This design was run with a modified .lib file in place of the original IHP SG13G2 PDK's. Gate delays, capacitances and power were changed (see the excerpt below), so these are not the results of the original IHP SG13G2. The PDK's .lef, .gds and wire RC files are unchanged.

==> src/rtl/aes_out_serializer.sv <==
// Serializes 128-bit AES cipher blocks into a byte stream with valid/ready
// handshakes on both sides. One block is shifted out while a second can wait
// in a pending register, so back-to-back blocks stream without a bubble.
//
// Ports:
//   clk, rst      : clock, asynchronous active-high reset
//   cipher_in     : 128-bit block from the round datapath
//   cipher_valid  : cipher_in holds a block
//   cipher_ready  : block accepted when cipher_valid && cipher_ready
//   byte_out      : current output byte
//   byte_valid    : byte_out holds a valid byte
//   byte_ready    : downstream accepts the byte
//   byte_last     : marks byte index 15 of a block
//   byte_idx      : index of the byte on byte_out
//   blk_cnt       : number of fully transferred blocks (wraps)
module aes_out_serializer #(
  parameter bit MSB_FIRST = 1'b1
) (
  input  logic         clk,
  input  logic         rst,
  input  logic [127:0] cipher_in,
  input  logic         cipher_valid,
  output logic         cipher_ready,
  output logic [7:0]   byte_out,
  output logic         byte_valid,
  input  logic         byte_ready,
  output logic         byte_last,
  output logic [3:0]   byte_idx,
  output logic [7:0]   blk_cnt
);

  localparam int unsigned BLK_W   = 128;
  localparam int unsigned BYTE_W  = 8;
  localparam int unsigned IDX_W   = 4;
  localparam int unsigned CNT_W   = 8;
  localparam logic [IDX_W-1:0] LAST_IDX = IDX_W'(15);

  typedef enum logic {
    IDLE = 1'b0,
    SEND = 1'b1
  } state_e;

  state_e             state_q, state_d;
  logic [BLK_W-1:0]   shift_q, shift_d;
  logic [BLK_W-1:0]   pend_q, pend_d;
  logic               pend_full_q, pend_full_d;
  logic [IDX_W-1:0]   idx_q, idx_d;
  logic [CNT_W-1:0]   blk_cnt_q, blk_cnt_d;

  logic               accept;
  logic               xfer;
  logic               last_xfer;
  logic [BLK_W-1:0]   shift_adv;

  // Handshake qualifiers
  assign accept    = cipher_valid && !pend_full_q;
  assign xfer      = (state_q == SEND) && byte_ready;
  assign last_xfer = xfer && (idx_q == LAST_IDX);

  // Shift register moves the next byte into the output position
  generate
    if (MSB_FIRST) begin : g_msb
      assign shift_adv = {shift_q[BLK_W-BYTE_W-1:0], BYTE_W'(0)};
      assign byte_out  = shift_q[BLK_W-1 -: BYTE_W];
    end else begin : g_lsb
      assign shift_adv = {BYTE_W'(0), shift_q[BLK_W-1:BYTE_W]};
      assign byte_out  = shift_q[BYTE_W-1:0];
    end
  endgenerate

  // All outputs are decoded straight from state registers
  assign cipher_ready = !pend_full_q;
  assign byte_valid   = (state_q == SEND);
  assign byte_last    = (state_q == SEND) && (idx_q == LAST_IDX);
  assign byte_idx     = idx_q;
  assign blk_cnt      = blk_cnt_q;

  // State and datapath registers
  always_ff @(posedge clk or posedge rst) begin
    if (rst) begin
      state_q     <= IDLE;
      shift_q     <= '0;
      pend_q      <= '0;
      pend_full_q <= 1'b0;
      idx_q       <= '0;
      blk_cnt_q   <= '0;
    end else begin
      state_q     <= state_d;
      shift_q     <= shift_d;
      pend_q      <= pend_d;
      pend_full_q <= pend_full_d;
      idx_q       <= idx_d;
      blk_cnt_q   <= blk_cnt_d;
    end
  end

  // Next-state and datapath control
  always_comb begin
    state_d     = state_q;
    shift_d     = shift_q;
    pend_d      = pend_q;
    pend_full_d = pend_full_q;
    idx_d       = idx_q;
    blk_cnt_d   = blk_cnt_q;

    unique case (state_q)
      IDLE: begin
        if (accept) begin
          shift_d = cipher_in;
          idx_d   = '0;
          state_d = SEND;
        end
      end

      SEND: begin
        if (last_xfer) begin
          blk_cnt_d = blk_cnt_q + CNT_W'(1);
          idx_d     = '0;
          if (pend_full_q) begin
            // Pending block follows immediately; no acceptance this cycle
            shift_d     = pend_q;
            pend_full_d = 1'b0;
          end else if (accept) begin
            // Bypass: new block goes straight into the shift register
            shift_d = cipher_in;
          end else begin
            shift_d = shift_adv;
            state_d = IDLE;
          end
        end else begin
          if (xfer) begin
            shift_d = shift_adv;
            idx_d   = idx_q + IDX_W'(1);
          end
          if (accept) begin
            pend_d      = cipher_in;
            pend_full_d = 1'b1;
          end
        end
      end

      default: state_d = IDLE;
    endcase
  end

endmodule

==> config.mk <==
export PLATFORM = ihp-sg13g2
export DESIGN_NAME = aes_out_serializer
export DESIGN_NICKNAME = d
export VERILOG_FILES = /design/src/rtl/aes_out_serializer.sv
export SDC_FILE = /design/constraint.sdc
export NUM_CORES = 1
export LEC_CHECK = 0
export ABC_AREA = 1
export BUFFER_PORTS_ARGS = -buffer_cell sg13g2_buf_2
export CORE_AREA = 20 20 236 239
export DETAILED_ROUTE_END_ITERATION = 8
export DIE_AREA = 0 0 256 259
export LIB_FILES = /design/modified/sg13g2_stdcell_typ_1p20V_25C.lib
export PLACE_DENSITY = 0.93
export SLEW_MARGIN = 40
export SYNTH_ARGS = -nofsm -noshare
export SYNTH_HDL_FRONTEND = slang
export SYNTH_SLANG_ARGS = --single-unit
==> constraint.sdc <==
create_clock -name clk -period 4.45 [get_ports clk]
set_clock_uncertainty 0.2 [all_clocks]
set_input_delay 0.445 -clock clk [delete_from_list [all_inputs] [get_ports clk]]
set_output_delay 0.445 -clock clk [all_outputs]
set_load 0.02 [all_outputs]
==> ihp-sg13g2_excerpts/config.mk <==
# From ihp-sg13g2/config.mk (excerpt)
# The design's config.mk overrides what is set with ?=.
export DONT_USE_CELLS += \
sg13g2_lgcp_1 \
sg13g2_sighold \
sg13g2_slgcp_1 \
sg13g2_dfrbp_2
export MIN_ROUTING_LAYER    ?= Metal2
export MAX_ROUTING_LAYER    ?= Metal5
==> ihp-sg13g2_excerpts/tech.lef <==
# From ihp-sg13g2/lef/sg13g2_tech.lef (excerpt)
LAYER Metal2
  TYPE ROUTING ;
  DIRECTION VERTICAL ;
  PITCH 0.48 ;
  WIDTH 0.20 ;
END Metal2
LAYER Metal3
  TYPE ROUTING ;
  DIRECTION HORIZONTAL ;
  PITCH 0.42 ;
  WIDTH 0.20 ;
END Metal3
LAYER Metal4
  TYPE ROUTING ;
  DIRECTION VERTICAL ;
  PITCH 0.48 ;
  WIDTH 0.20 ;
END Metal4
LAYER Metal5
  TYPE ROUTING ;
  DIRECTION HORIZONTAL ;
  PITCH 0.42 ;
  WIDTH 0.20 ;
END Metal5
# From ihp-sg13g2/lef/sg13g2_stdcell.lef (excerpt)
SITE CoreSite
  CLASS CORE ;
  SIZE 0.48 BY 3.78 ;
END CoreSite
==> ihp-sg13g2_excerpts/setRC.tcl <==
# From ihp-sg13g2/setRC.tcl (excerpt)
# Resistance in kohm and capacitance in pF, per um of wire. Final timing uses extracted values instead.
set_layer_rc -layer Metal2 -resistance 2.53519E-03 -capacitance 1.69121E-04
set_layer_rc -layer Metal3 -resistance 1.54329E-03 -capacitance 1.82832E-04
set_layer_rc -layer Metal4 -resistance 6.31424E-04 -capacitance 1.66454E-04
set_layer_rc -layer Metal5 -resistance 6.84051E-04 -capacitance 8.57431E-05
set_wire_rc -signal -resistance 2.07259E-03 -capacitance 1.73072E-04
set_wire_rc -clock -resistance 2.48603E-03 -capacitance 1.44812E-04
==> ihp-sg13g2_excerpts/modified/cells.lib <==
/* Modified .lib (not the original IHP SG13G2 values) */
/* Excerpt of the modified library that the flow read. It holds, for a selection of cell families,
   the type with the most total area after synthesis of the first run. Some cells of the worst setup
   path after layout of the first run are included. Delay tables are given for some arcs of that
   path, cut to the rows and columns near its slews and loads. The other tables are samples, cut to
   their first index points. Other cells, attributes and tables are omitted. */
/* /design/modified/sg13g2_stdcell_typ_1p20V_25C.lib (modified) */
library (sg13g2_stdcell_typ_1p20V_25C) {
  delay_model : table_lookup;
  capacitive_load_unit (1,pf);
  leakage_power_unit : "1pW";
  time_unit : "1ns";
  voltage_unit : "1V";
  input_threshold_pct_fall : 50;
  input_threshold_pct_rise : 50;
  nom_voltage : 1.2;
  output_threshold_pct_fall : 50;
  output_threshold_pct_rise : 50;
  slew_lower_threshold_pct_fall : 20;
  slew_lower_threshold_pct_rise : 20;
  slew_upper_threshold_pct_fall : 80;
  slew_upper_threshold_pct_rise : 80;
  power_lut_template (POWER_7x7ds1) {
    variable_1 : input_transition_time;
    variable_2 : total_output_net_capacitance;
  }
  lu_table_template (TIMING_DELAY_7x7ds1) {
    variable_1 : input_net_transition;
    variable_2 : total_output_net_capacitance;
  }
  power_lut_template (passive_POWER_7x1ds1) {
    variable_1 : input_transition_time;
  }
  cell (sg13g2_a21oi_1) {
    area : 9.072;
    cell_leakage_power : 85.8578;
    pin (Y) {
      direction : "output";
      function : "!((A1*A2)+B1)";
      timing () {
        related_pin : "A1";
        timing_sense : negative_unate;
        timing_type : combinational;
        cell_rise (TIMING_DELAY_7x7ds1) {
          index_1 ("0.0186, 0.0966");
          index_2 ("0.001, 0.0234");
          values ( \
            "0.0398737, 0.151898", \
            "0.0617506, 0.179488" \
          );
        }
      }
    }
    pin (A1) {
      direction : "input";
      capacitance : 0.00283308;
    }
    pin (A2) {
      direction : "input";
      capacitance : 0.00286652;
    }
    pin (B1) {
      direction : "input";
      capacitance : 0.00270559;
    }
  }
  cell (sg13g2_and3_1) {
    area : 12.7008;
    cell_leakage_power : 137.862;
    pin (X) {
      direction : "output";
      function : "(A*B*C)";
      timing () {
        related_pin : "A";
        timing_sense : positive_unate;
        timing_type : combinational;
        cell_rise (TIMING_DELAY_7x7ds1) {
          index_1 ("0.0186, 0.0966, 0.174");
          index_2 ("0.001, 0.0234");
          values ( \
            "0.0791124, 0.145647", \
            "0.107096, 0.17408", \
            "0.127467, 0.195802" \
          );
        }
      }
    }
    pin (A) {
      direction : "input";
      capacitance : 0.00185108;
    }
    pin (B) {
      direction : "input";
      capacitance : 0.00183552;
    }
    pin (C) {
      direction : "input";
      capacitance : 0.00184141;
    }
  }
  cell (sg13g2_buf_1) {
    area : 7.2576;
    pin (X) {
      direction : "output";
      function : "A";
      timing () {
        related_pin : "A";
        timing_sense : positive_unate;
        timing_type : combinational;
        cell_fall (TIMING_DELAY_7x7ds1) {
          index_1 ("0.0186, 0.0966, 0.174");
          index_2 ("0.0234, 0.039, 0.0648");
          values ( \
            "0.096023, 0.127069, 0.17815", \
            "0.126501, 0.157606, 0.208727", \
            "0.145483, 0.176685, 0.227942" \
          );
        }
      }
    }
    pin (A) {
      direction : "input";
      capacitance : 0.00156174;
    }
  }
  cell (sg13g2_buf_8) {
    area : 23.5872;
    cell_leakage_power : 768.886;
    pin (X) {
      direction : "output";
      function : "A";
    }
    pin (A) {
      direction : "input";
      capacitance : 0.00591039;
    }
  }
  cell (sg13g2_dfrbpq_1) {
    area : 48.9888;
    cell_leakage_power : 423.728;
    pin (Q) {
      direction : "output";
      function : "IQ";
      timing () {
        related_pin : "CLK";
        timing_sense : non_unate;
        timing_type : rising_edge;
        cell_rise (TIMING_DELAY_7x7ds1) {
          index_1 ("0.0186, 0.0966");
          index_2 ("0.001, 0.0234");
          values ( \
            "0.126613, 0.17946", \
            "0.157045, 0.210359" \
          );
        }
      }
    }
    pin (CLK) {
      direction : "input";
      capacitance : 0.00218805;
      internal_power () {
        rise_power (passive_POWER_7x1ds1) {
          index_1 ("0.0186, 0.0966");
          values ( \
            "0.0101631, 0.00980766" \
          );
        }
      }
    }
    pin (D) {
      direction : "input";
      capacitance : 0.0011215;
    }
    pin (RESET_B) {
      direction : "input";
      capacitance : 0.00401846;
    }
    ff (IQ,IQN) {
      clear : "RESET_B'";
      clocked_on : "CLK";
      next_state : "D";
    }
  }
  cell (sg13g2_inv_1) {
    area : 5.4432;
    cell_leakage_power : 68.6735;
    pin (Y) {
      direction : "output";
      function : "!(A)";
      timing () {
        related_pin : "A";
        timing_sense : negative_unate;
        timing_type : combinational;
        cell_rise (TIMING_DELAY_7x7ds1) {
          index_1 ("0.0186, 0.0966, 0.174");
          index_2 ("0.001, 0.0234");
          values ( \
            "0.0162461, 0.0670686", \
            "0.0314684, 0.100629", \
            "0.0390728, 0.127214" \
          );
        }
      }
      internal_power () {
        related_pin : "A";
        rise_power (POWER_7x7ds1) {
          index_1 ("0.0186, 0.0966, 0.174");
          index_2 ("0.001, 0.0234, 0.039");
          values ( \
            "0.00244458, 0.00314357, 0.00313396", \
            "0.00244385, 0.00275447, 0.00287789", \
            "0.00273925, 0.00266479, 0.00273935" \
          );
        }
      }
    }
    pin (A) {
      direction : "input";
      capacitance : 0.00272408;
    }
  }
  cell (sg13g2_mux2_1) {
    area : 18.144;
    cell_leakage_power : 337.484;
    pin (X) {
      direction : "output";
      function : "(!S*A0)+(S*A1)";
      timing () {
        related_pin : "A0";
        timing_sense : positive_unate;
        timing_type : combinational;
        cell_rise (TIMING_DELAY_7x7ds1) {
          index_1 ("0.0186, 0.0966, 0.174");
          index_2 ("0.001, 0.0234");
          values ( \
            "0.0614324, 0.116346", \
            "0.0890472, 0.144219", \
            "0.107839, 0.163705" \
          );
        }
      }
    }
    pin (A0) {
      direction : "input";
      capacitance : 0.00250249;
    }
    pin (A1) {
      direction : "input";
      capacitance : 0.00259615;
    }
    pin (S) {
      direction : "input";
      capacitance : 0.00454528;
    }
  }
  cell (sg13g2_nand2_1) {
    area : 7.2576;
    cell_leakage_power : 125.118;
    pin (Y) {
      direction : "output";
      function : "!(A*B)";
      timing () {
        related_pin : "A";
        timing_sense : negative_unate;
        timing_type : combinational;
        cell_fall (TIMING_DELAY_7x7ds1) {
          index_1 ("0.0186, 0.0966");
          index_2 ("0.001, 0.0234, 0.039");
          values ( \
            "0.0247224, 0.101796, 0.154064", \
            "0.0434036, 0.135791, 0.188745" \
          );
        }
      }
      timing () {
        related_pin : "B";
        timing_sense : negative_unate;
        timing_type : combinational;
        cell_fall (TIMING_DELAY_7x7ds1) {
          index_1 ("0.0186, 0.0966, 0.174");
          index_2 ("0.001, 0.0234");
          values ( \
            "0.0287499, 0.105104", \
            "0.0489494, 0.135349", \
            "0.0606564, 0.161014" \
          );
        }
      }
      internal_power () {
        related_pin : "B";
        rise_power (POWER_7x7ds1) {
          index_1 ("0.0186, 0.0966");
          index_2 ("0.001, 0.0234, 0.039");
          values ( \
            "0.00180306, 0.00193944, 0.00191662", \
            "0.00166205, 0.00181361, 0.00181841" \
          );
        }
      }
    }
    pin (A) {
      direction : "input";
      capacitance : 0.00271277;
    }
    pin (B) {
      direction : "input";
      capacitance : 0.00279943;
    }
  }
  cell (sg13g2_nor2_1) {
    area : 7.2576;
    cell_leakage_power : 77.1189;
    pin (Y) {
      direction : "output";
      function : "!(A+B)";
    }
    pin (A) {
      direction : "input";
      capacitance : 0.0022501;
    }
    pin (B) {
      direction : "input";
      capacitance : 0.0021601;
    }
  }
  cell (sg13g2_nor2_2) {
    area : 10.8864;
    pin (Y) {
      direction : "output";
      function : "!(A+B)";
      timing () {
        related_pin : "B";
        timing_sense : negative_unate;
        timing_type : combinational;
        cell_rise (TIMING_DELAY_7x7ds1) {
          index_1 ("0.0186, 0.0966");
          index_2 ("0.001, 0.0234, 0.039");
          values ( \
            "0.034167, 0.109249, 0.159473", \
            "0.0567434, 0.146566, 0.197918" \
          );
        }
      }
    }
    pin (A) {
      direction : "input";
      capacitance : 0.00429446;
    }
    pin (B) {
      direction : "input";
      capacitance : 0.0041472;
    }
  }
  cell (sg13g2_o21ai_1) {
    area : 9.072;
    cell_leakage_power : 117.775;
    pin (Y) {
      direction : "output";
      function : "!((A1+A2)*B1)";
      timing () {
        related_pin : "A1";
        timing_sense : negative_unate;
        timing_type : combinational;
        cell_rise (TIMING_DELAY_7x7ds1) {
          index_1 ("0.0186, 0.0966");
          index_2 ("0.001, 0.0234");
          values ( \
            "0.0715204, 0.239281", \
            "0.102023, 0.273954" \
          );
        }
      }
    }
    pin (A1) {
      direction : "input";
      capacitance : 0.00276467;
    }
    pin (A2) {
      direction : "input";
      capacitance : 0.00273929;
    }
    pin (B1) {
      direction : "input";
      capacitance : 0.0026319;
    }
  }
  cell (sg13g2_xnor2_1) {
    area : 14.5152;
    cell_leakage_power : 288.255;
    pin (Y) {
      direction : "output";
      function : "!(A^B)";
      timing () {
        related_pin : "A";
        timing_sense : non_unate;
        timing_type : combinational;
        cell_rise (TIMING_DELAY_7x7ds1) {
          index_1 ("0.0186, 0.0966, 0.174");
          index_2 ("0.001, 0.0234, 0.039");
          values ( \
            "0.0669072, 0.22929, 0.339907", \
            "0.100783, 0.268857, 0.379921", \
            "0.121828, 0.303031, 0.415055" \
          );
        }
      }
    }
    pin (A) {
      direction : "input";
      capacitance : 0.0047223;
    }
    pin (B) {
      direction : "input";
      capacitance : 0.00427418;
    }
  }
}
The following results are with the modified .lib, not the original.
# After elaboration in Yosys (flattened, before gate mapping)
# Index checks and enable logic that the tools add are counted.
word_totals:
  input_bits: 132
  wordCells: 39
  output_inout_bits: 23
  ff_bits: 270
op_classes:
  reduce_logical: 10
  bitwise: 2
  add_sub_neg: 2
  eq_ne: 3
  n_mux: 16
op_table:
  columns: ["cell", "n"]
  rows:
  - ["128-bit 2-to-1 mux", 5]
  - ["128-bit case mux with 2 select lines", 1]
  - ["4-bit 2-to-1 mux", 3]
  - ["8-bit by 1-bit adder with 8-bit output, second input constant", 1]
  - ["4-bit case mux with 2 select lines", 1]
  - ["2-bit AND reduction", 3]
  - ["1-bit 2-to-1 mux", 5]
  - ["4-bit by 1-bit adder with 4-bit output, second input constant", 1]
  - ["4-bit == test, second input constant", 1]
  - ["1-bit logical AND", 4]
  - ["3-bit by 1-bit inequality test with 1-bit output, second input constant", 1]
  - ["3-bit AND reduction", 1]
  - ["2-bit inequality test, second input constant", 1]
  - ["1-bit inverter", 2]
  - ["1-bit case mux with 2 select lines", 1]
  - ["2-bit nonzero test", 1]
  - ["1-bit logical NOT", 1]

# Logic depth before layout (Yosys ltp)
# Gate-level depths: netlist of the first run.
logic_depth:
  ltp_word: 6
  mapped_depth: 12
  depth_no_buf: 11

# Least setup slack after synthesis of the first run
# OpenSTA, ideal clock, no wires.
synth_path:
  kind: "input port to flip-flop"
  start: "input port byte_ready"
  end: "register shift_q[33]"
  path_stages: 11
  path_slack_ps: 3164
  t_arrival_ps: 993
  setup_time_ps: 93
  cell_sequence: "nand2_2 nor2_2 nand4_1 buf_4 buf_16 buf_8 nand2b_2 nand2_1 nand2_1 nand2_1 nand2_1"
synth_between:
  elab_chain_len: 4
  elab_cells_between_ends: 6
  classes_between: "eq/ne (1); mux (2); reduce/logical (3)"
synth_rtl:
  columns: ["item", "line", "source"]
  rows:
  - ["start, declared", "26", "input logic byte_ready,"]
  - ["1-bit logical AND *", "57", "assign xfer = (state_q == SEND) && byte_ready;"]
  - ["1-bit logical AND", "58", "assign last_xfer = xfer && (idx_q == LAST_IDX);"]
  - ["128-bit 2-to-1 mux or 3-bit by 1-bit inequality test with 1-bit output (tied branches)", null, null]
  - ["128-bit case mux with 2 select lines or 2-bit AND reduction (tied branches)", null, null]
  - ["end signal, assigned", "89", "shift_q <= shift_d;"]
  - ["end, declared", "44", "logic [BLK_W-1:0] shift_q, shift_d;"]
# Mark *: on every way between the ends. The rest lies on a longest branch, timed or not.
# A chain may end at the register's enable or synchronous reset.

# Worst setup path in the final report of the first run
layout_path:
  start: "input port byte_ready"
  end: "register shift_q[44]"
# Same word-level chain as after synthesis.

# Use of the excerpt's cells after synthesis of the first run
synth_cell_usage:
  columns: ["lib_cell", "n", "total_area_um2"]
  rows:
  - ["dfrbpq_1", 270, 13227.0]
  - ["nand2_1", 746, 5414.2]
  - ["inv_1", 250, 1360.8]
  - ["buf_8", 55, 1297.3]
  - ["a21oi_1", 140, 1270.1]
  - ["o21ai_1", 122, 1106.8]
  - ["buf_1", 61, 442.7]
  - ["mux2_1", 8, 145.2]
  - ["xnor2_1", 6, 87.1]
  - ["nor2_1", 11, 79.8]
  - ["nor2_2", 3, 32.7]
  - ["and3_1", 1, 12.7]
  - ["other types (12)", 297, 3108.1]
  - ["all cells", 1970, 27584.3]

# Worst setup path after layout of the first run, arc by arc
# Loads are pin plus wire capacitance. Wire resistance can move a delay away from a plain table lookup.
layout_launch:
  kind: "input port to flip-flop"
  port_arrival_ns: 0.4450
layout_arcs:
  columns: ["lib_cell", "pins", "edges", "input_wire_delay_ns", "input_transition_ns", "load_pF", "arc_delay_ns"]
  rows:
  - ["buf_2", "A -> X", "rise -> rise", 0.0005, 0.0010, 0.0101, 0.0548]
  - ["nand2_2", "B -> Y", "rise -> fall", 0.0001, 0.0274, 0.0145, 0.0541]
  - ["nor2_2", "B -> Y", "fall -> rise", 0.0001, 0.0542, 0.0158, 0.0983]
  - ["nand4_1", "A -> Y", "rise -> fall", 0.0002, 0.0929, 0.0165, 0.1726]
  - ["buf_1", "A -> X", "fall -> fall", 0.0001, 0.1735, 0.0292, 0.1568]
  - ["buf_1", "A -> X", "fall -> fall", 0.0004, 0.0869, 0.0296, 0.1348]
  - ["buf_1", "A -> X", "fall -> fall", 0.0004, 0.0868, 0.0286, 0.1328]
  - ["buf_1", "A -> X", "fall -> fall", 0.0006, 0.0844, 0.0344, 0.1435]
  - ["buf_1", "A -> X", "fall -> fall", 0.0003, 0.0998, 0.0289, 0.1380]
  - ["buf_1", "A -> X", "fall -> fall", 0.0003, 0.0851, 0.0452, 0.1648]
  - ["nand2b_1", "B -> Y", "fall -> rise", 0.0009, 0.1289, 0.0077, 0.0696]
  - ["nand2_1", "B -> Y", "rise -> fall", 0.0001, 0.0519, 0.0082, 0.0631]
  - ["nand2_1", "A -> Y", "fall -> rise", 0.0001, 0.0490, 0.0091, 0.0468]
  - ["nand2_1", "A -> Y", "rise -> fall", 0.0002, 0.0539, 0.0032, 0.0413]
  - ["nand2_1", "A -> Y", "fall -> rise", 0.0000, 0.0297, 0.0046, 0.0298]
layout_path_end:
  t_arrival_ns: 1.9502
  t_required_ns: 4.3893
  path_slack_ns: 2.4391

The following results are with the modified .lib, not the original.
==> impl_results.md, run 1 <==
* Status: complete, no violations
* Reg2reg path depth at 12
* Crit path launch: byte_ready
* Final Setup Violations at 0
* Setup slack, reg-to-reg at 2470 ps
* CP Class: input port to register
* IO Pins at 155
* GRT Total Usage at 0.111
* Number of diodes at 0
* Register area share after synthesis at 0.480
* Max-fanout violation count at 0
* Post-synth top area share at 0.480
* # Taps at 0
* Maximum fanout along the worst path at 8
* # hold bufs at CTS at 0
* Grt ovf at 0
* Top-count cell post-synth: nand2_1
* Vias in the first global route at 13718
* Total of warnings raised by yosys at 1
* Metal4 WL at 3180 µm
* Crit path time final at 2010 ps
* CTS Buffer Depth at 3
* WL final at 56100 µm
* Period Utilization, post-route at 0.452
* Setup Total Neg Slack at 0 ps
* DRT antenna net count at 0
* Final-stage net count at 2400
* Die Span Y at 259 µm
* CP most frequent cell: buf_1
* R2R Path End: pend_q[32]$_DFFE_PP0P_
* Top routing layer in use: Metal5
* RSZ-0062 raised after global routing: false
* Setup crit end: shift_q[44]$_DFFE_PP0P_
* Slew Viols, Final at 0
* Dominant cell type by area after synthesis: dfrbpq_1
* Leak pwr at 1440 nW
* Mapped Cells at 1970
* PortBufs at 154
* Die area at 66300 µm²
* Post-cts sizing count at 0
* Clock Latency Late Sink at 240 ps
* Chip width at 256 µm
* WL Metal3 at 24600 µm
* Worst slew pin tran at 222 ps
* Avg Vias per Cell at 6.16
* Fmax achieved at 497 MHz
* TritonCTS clock tree: built
* CP cell instances: buf_2, nand2_2, nor2_2, nand4_1, buf_1, buf_1, buf_1, buf_1, buf_1, buf_1, nand2b_1, nand2_1, nand2_1, nand2_1, nand2_1
* Crit Reg-Reg Startpoint: byte_idx[1]$_DFFE_PP0P_
* Slowest-stage cell, CP: nand4_1
* Dpl hpwl at 42900 µm
* Largest net degree at the start of global routing at 9
* FF+latch count, synth at 270
* Tot Pwr at 9.22 mW
* Slowest stage delay, CP at 170 ps
* Synthesized Nets at 2102
* H-tree depth at 3
* Worst Path Arrival at 1950 ps
* Hold Fails Final Rpt at 0
* Post-Syn Area at 27600 µm²
* Hold Path Origin: shift_q[124]$_DFFE_PP0P_
* Post-synthesis cell type count at 24
* Initial core utilization at 0.594
* Reg clk slew, reported paths at 20 ps
* Crit end category: register
* Initial antenna violation count at 0
* Area growth syn-to-layout at 11.1%
* Routability cong. at 0.534
* Post-CTS Setup Bufs at 0
* VDD IR max at 0.0149 V
* Sink Count at 270
* Core outline area at 46400 µm²
* Initial drt markers at 1000
* Worst setup SP type: input port
* DRT Pass-1 Iters at 5
* Top cells by count, synth: nand2_1, dfrbpq_1, inv_1
* Proportion of layout cells with a drive suffix above 1 at 0.0981
* Wl on Metal2 at 28300 µm
* Relative slew slack at 0.912
* # fillers at 2210
* Max Cap Violations at 0
* # DRC at 0
* Cell row count at 57
* Fin Hold WS at 24.6 ps
* Main synth FF type: dfrbpq_1
* Clock root cell: buf_8
* Synth top area cells: dfrbpq_1, nand2_1, inv_1, nand4_1, buf_8
* Post-Syn Area per Cell at 14.0 µm²
* Wire per inst at 24.7 µm
* First-pass GRT wire length at 88600 µm
* Via Count at 14007
* Min-delay worst type: register to register
* PD cells at 301 nW/µm²
* CTS Buf Count at 43
* Required time worst endpoint at 4390 ps
==> flip-flops by register name (all words and copies together) (netlist names) <==
name / count
pend_full_q: 1
blk_cnt: 8
pend_q: 128
byte_idx: 4
byte_valid: 1
shift_q: 128
==> worst min path at each step <==
stage	depth (start not counted)	slack, ps	end
finish	2	20	shift_q[124]$_DFFE_PP0P_
global route	2	40	shift_q[125]$_DFFE_PP0P_
CTS	2	30	shift_q[124]$_DFFE_PP0P_
detailed placement	2	20	shift_q[82]$_DFFE_PP0P_
global placement	2	20	shift_q[124]$_DFFE_PP0P_
floorplan	2	10	shift_q[120]$_DFFE_PP0P_
==> worst max-delay path, delay by kind of cell <==
| family | cells | cell delay [ps] |
|---|---|---|
| and+or+nand+nor | 8 | 570 |
| buffers and inverters | 7 | 910 |
==> kinds of logic after synthesis <==
logic type	after synthesis	synth area share
and+or+nand+nor	1019	0.296
buffers and inverters	404	0.130
DFF	270	0.480
AOI/OAI and AO/OA	263	0.0867
muxes	8	0.00526
xor gates and xnor gates	6	0.00316
==> cell usage in the layout (no fill, tap or decap), types with 2 or more instances in the layout <==
master / Yosys / layout
nand2_1: 746 / 746
dfrbpq_1: 270 / 270
inv_1: 250 / 250
buf_1: 61 / 250
buf_2: 22 / 154
a21oi_1: 140 / 140
o21ai_1: 122 / 122
nand4_1: 122 / 122
nand2b_1: 111 / 111
buf_16: 2 / 40
nor2_1: 11 / 11
nand2b_2: 10 / 10
buf_8: 55 / 9
nand3_1: 8 / 8
mux2_1: 8 / 8
xnor2_1: 6 / 6
inv_2: 3 / 4
nor2_2: 3 / 3
nand2_2: 3 / 3
nor2b_1: 2 / 2
nor3_1: 2 / 2
==> power breakdown <==
part           switching [mW]  internal (mW)
Clock                   0.590           1.63
Combinational            1.34          0.936
Sequential              0.367           4.36
Total                    2.30           6.92
==> per-stage QoR <==
stage	instances	area, µm²	setup WS, ps	utilization
after floorplan	1970	27600	866	-
after global placement	2223	28600	2360	0.616
after detailed placement	2223	28600	2270	0.616
after CTS	2273	30600	2490	0.660
after global routing	2273	30600	2300	0.660
final	2273	30600	2440	0.660
==> metal layers <==
metal	vias up	global-route usage
Metal5	-	0
Metal4	16	0.00394
Metal3	621	0.173
Metal2	6408	0.278
Metal1	6962	-
==> final cells by class <==
class	count	area, µm²	area share
Clock buffer	49	2030	0.0661
Clock inverter	1	7.26	0.000237
Inverter	253	1380	0.0451
Multi-Input combinational cell	1296	10800	0.352
Sequential cell	270	13200	0.432
Timing Repair Buffer	404	3210	0.105
Power figures use the tool's default switching activity.
==> run 2, diff against run 1 <==
--- a/config.mk
+++ b/config.mk
@@ -5,11 +5,11 @@
 export SDC_FILE = /design/constraint.sdc
 export NUM_CORES = 1
 export LEC_CHECK = 0
-export ABC_AREA = 1
+export ABC_AREA = 0
 export BUFFER_PORTS_ARGS = -buffer_cell sg13g2_buf_2
-export CORE_AREA = 20 20 236 239
+export CORE_AREA = 20 20 227 230
 export DETAILED_ROUTE_END_ITERATION = 8
-export DIE_AREA = 0 0 256 259
+export DIE_AREA = 0 0 247 250
 export LIB_FILES = /design/modified/sg13g2_stdcell_typ_1p20V_25C.lib
 export PLACE_DENSITY = 0.93
 export SLEW_MARGIN = 40
==> constraint.sdc (replaced) <==
create_clock -name clk -period 2.05 [get_ports clk]
set_clock_uncertainty 0.2 [all_clocks]
set_input_delay 0.205 -clock clk [delete_from_list [all_inputs] [get_ports clk]]
set_output_delay 0.205 -clock clk [all_outputs]
set_load 0.02 [all_outputs]
The following results are with the modified .lib, not the original.
==> impl_results.md, run 2 <==
* Crit path time final at 1830 ps
* Initial drt markers at 713 (-29%)
* DRT antenna net count at 0 (unchanged)
* Post-Syn Area per Cell at 21.0 µm² (+50%)
* Routability cong. at 0.515 (-3.7%)
* Top-count cell post-synth: nor2_1
* CTS Buf Count at 43 (unchanged)
* Reg2reg path depth at 7 (-5)
* Setup slack, reg-to-reg at 220 ps (-2250 ps)
* Via Count at 10721 (-23%)
* Max Cap Violations at 0 (unchanged)
* Post-synthesis cell type count at 29 (+21%)
* Vias in the first global route at 11086 (-19%)
* WL final at 53300 µm (-5.0%)
* Slew Viols, Final at 0 (unchanged)
* Crit Reg-Reg Startpoint: byte_idx[1]$_DFFE_PP0P_
* Setup WS post-layout at 217 ps (-2220 ps)
* Reg clk slew, reported paths at 20 ps (about the same)
* RSZ-0062 raised after global routing: false
* Area post-placement at 25900 µm² (-9.5%)
* R2R Path End: shift_q[75]$_DFFE_PP0P_
* Sink Count at 270 (unchanged)
* Initial core utilization at 0.592 (-0.00174)
* Cell row count at 54 (-5.3%)
* VDD IR max at 0.00737 V (-50%)
* Final Cell Area at 30000 µm² (-2.0%)
* FF+latch count, synth at 270 (unchanged)
* Maximum fanout along the worst path at 8 (unchanged)
* CTS Buffer Depth at 3 (unchanged)
* Main synth FF type: dfrbpq_1
* Setup Total Neg Slack at 0 ps (unchanged)
* Final Setup Violations at 0 (unchanged)
* Min-delay worst type: input port to register
* Period Utilization, post-route at 0.894
* Pre-CTS WS at 347 ps (-1930 ps)
* Initial antenna violation count at 0 (unchanged)
* Fmax achieved at 545 MHz
* Synthesized Nets at 1321 (-37%)
* Max-fanout violation count at 0 (unchanged)
* Area growth syn-to-layout at 20.4%
* Slowest stage delay, CP at 270 ps (+100 ps)
* Worst Path Arrival at 1730 ps (-220 ps)
* Wire per inst at 33.3 µm (+35%)
* Post-Syn Area at 25000 µm² (-9.5%)
* Final core occ at 0.713 (+0.0531)
* Chip width at 247 µm (-3.5%)
* Mapped Cells at 1189 (-40%)
* GRT Total Usage at 0.113 (+0.00242)
* Hold Crit Endpoint: byte_valid$_DFF_PP0_
* Dpl hpwl at 37000 µm (-14%)
* Grt ovf at 0 (unchanged)
* Commonest non-fill, non-tap cell in the layout: nor2_1
* Synth top area cells: dfrbpq_1, nor4_2, mux2_1, nor2_1, nor2_2
* Largest net degree at the start of global routing at 9 (unchanged)
* Final-stage net count at 1728 (-28%)
* Inst Count DP at 1422 (-36%)
* Relative slew slack at 0.889 (-0.0227)
* Hold Crit Depth at 4 (+2)
* Hold Fails Final Rpt at 0 (unchanged)
* Post-CTS Setup Bufs at 0 (unchanged)
* Dominant cell type by area after synthesis: dfrbpq_1
* DRT Pass-1 Iters at 5 (unchanged)
* Die area at 61800 µm² (-6.9%)
* Hold Path Origin: byte_ready
* # Taps at 0 (unchanged)
* Top cells by count, synth: nor2_1, dfrbpq_1, mux2_1
* Leak pwr at 1200 nW (-17%)
* Proportion of layout cells with a drive suffix above 1 at 0.287 (+0.189)
* Slowest-stage cell, CP: nand4_1
* Die Span Y at 250 µm (-3.5%)
* First-pass GRT wire length at 82000 µm (-7.5%)
* Post-synth top area share at 0.530 (+0.0506)
* Core outline area at 42100 µm² (-9.3%)
* Clock root cell: buf_8
* Worst setup SP type: register
* Worst slew pin tran at 279 ps (+56.9 ps)
* Number of diodes at 0 (unchanged)
* # DRC at 0 (unchanged)
* Avg Vias per Cell at 6.70 (+8.7%)
* IO Pins at 155 (unchanged)
* TritonCTS clock tree: built
* Most frequent cells in the layout: nor2_1, dfrbpq_1, buf_2
* Post-Layout Cell Count at 1601 (-30%)
* CP most frequent cell: buf_1
* Register area share after synthesis at 0.530 (+0.0506)
* Required time worst endpoint at 1950 ps (-2440 ps)
* H-tree depth at 3 (unchanged)
* Status: complete, no violations
* PortBufs at 154 (unchanged)
* Crit end category: register
* Clock Latency Late Sink at 240 ps (about the same)
* CP Class: register to register
* PD cells at 627 nW/µm² (+110%)
* Total of warnings raised by yosys at 1 (unchanged)
* CP cell instances: nand4_1, o21ai_1, buf_2, buf_1, buf_1, nor2_2, nor4_2
[run 2: cell count changes in the layout (fill, tap and decap cells not counted), moves of 97 or more]
| cell | previous run | this run |
|---|---|---|
| nand2_1 | 746 | 8 |
| nor2_1 | 11 | 274 |
| inv_1 | 250 | 5 |
| dlygate4sd3_1 | 0 | 129 |
| nor4_2 | 0 | 121 |
| mux2_1 | 8 | 128 |
| nand4_1 | 122 | 3 |
| o21ai_1 | 122 | 7 |
| nand2b_1 | 111 | 1 |
| nor2_2 | 3 | 100 |
[run 2: cell type report]
cell class	instances	area, µm²
clock buffers	49	2030
repair buffers	469	4890
inverters	6	34.5
clock inverters	1	7.26
fillers	1613	12100
flip-flops and latches	270	13200
multi-input cells	806	9850
[run 2: routing by layer]
layer	vias up	routed length, µm	global-route usage
Metal3	411	20600	0.153
Metal2	5182	29700	0.311
Metal5	-	0	0
Metal1	5128	-	-
Metal4	0	2960	0.00820
[run 2: power by group]
group          internal [mW]  switching (mW)
sequential              9.39           0.887
clock                   3.53            1.31
combinational           2.40            1.31
total                   15.3            3.50
[run 2: repair_timing]
| action | in CTS | in global routing |
|---|---|---|
| endpoints found under the hold margin | 258 | 0 |
| hold buffers | 129 | 0 |
| resized for setup | 0 | 0 |
[run 2: metrics by stage]
step / power (mW) / hold WS, ps
after floorplan: 13.0 / 33.8
after global placement: 13.5 / 33.8
after detailed placement: 13.7 / 41.9
after CTS: 18.7 / 21.8
after global routing: 19.5 / 35.4
final: 18.8 / 42.3
[run 2: worst max-delay path, delay by kind of cell, from the launching register on]
kind / cells / cell delay [ps]
AND/OR/NAND/NOR: 3 / 570
buffers and inverters: 3 / 510
flip-flops: 1 / 210
AO/OA/AOI/OAI: 1 / 200
[run 2: how the worst max path moves through the flow]
| stage | from | to | slack [ps] | cells after the start |
|---|---|---|---|---|
| finish | byte_idx[1]$_DFFE_PP0P_ | shift_q[75]$_DFFE_PP0P_ | 220 | 7 |
| global route | byte_idx[1]$_DFFE_PP0P_ | shift_q[72]$_DFFE_PP0P_ | 90 | 7 |
| floorplan | rst | blk_cnt[0]$_DFFE_PP0P_ | 70 | 1 |
| detailed placement | byte_idx[1]$_DFFE_PP0P_ | shift_q[62]$_DFFE_PP0P_ | 350 | 7 |
| CTS | byte_idx[1]$_DFFE_PP0P_ | shift_q[62]$_DFFE_PP0P_ | 330 | 7 |
| global placement | byte_idx[1]$_DFFE_PP0P_ | shift_q[58]$_DFFE_PP0P_ | 400 | 7 |
[run 2: logic make-up after synthesis]
| logic type | Yosys count | synth area share |
|---|---|---|
| flip-flops | 270 | 0.530 |
| multiplexers | 128 | 0.0931 |
| XOR/XNOR | 9 | 0.00524 |
| AO/OA/AOI/OAI | 148 | 0.0578 |
| buffers and inverters | 113 | 0.0750 |
| AND/OR/NAND/NOR | 521 | 0.239 |
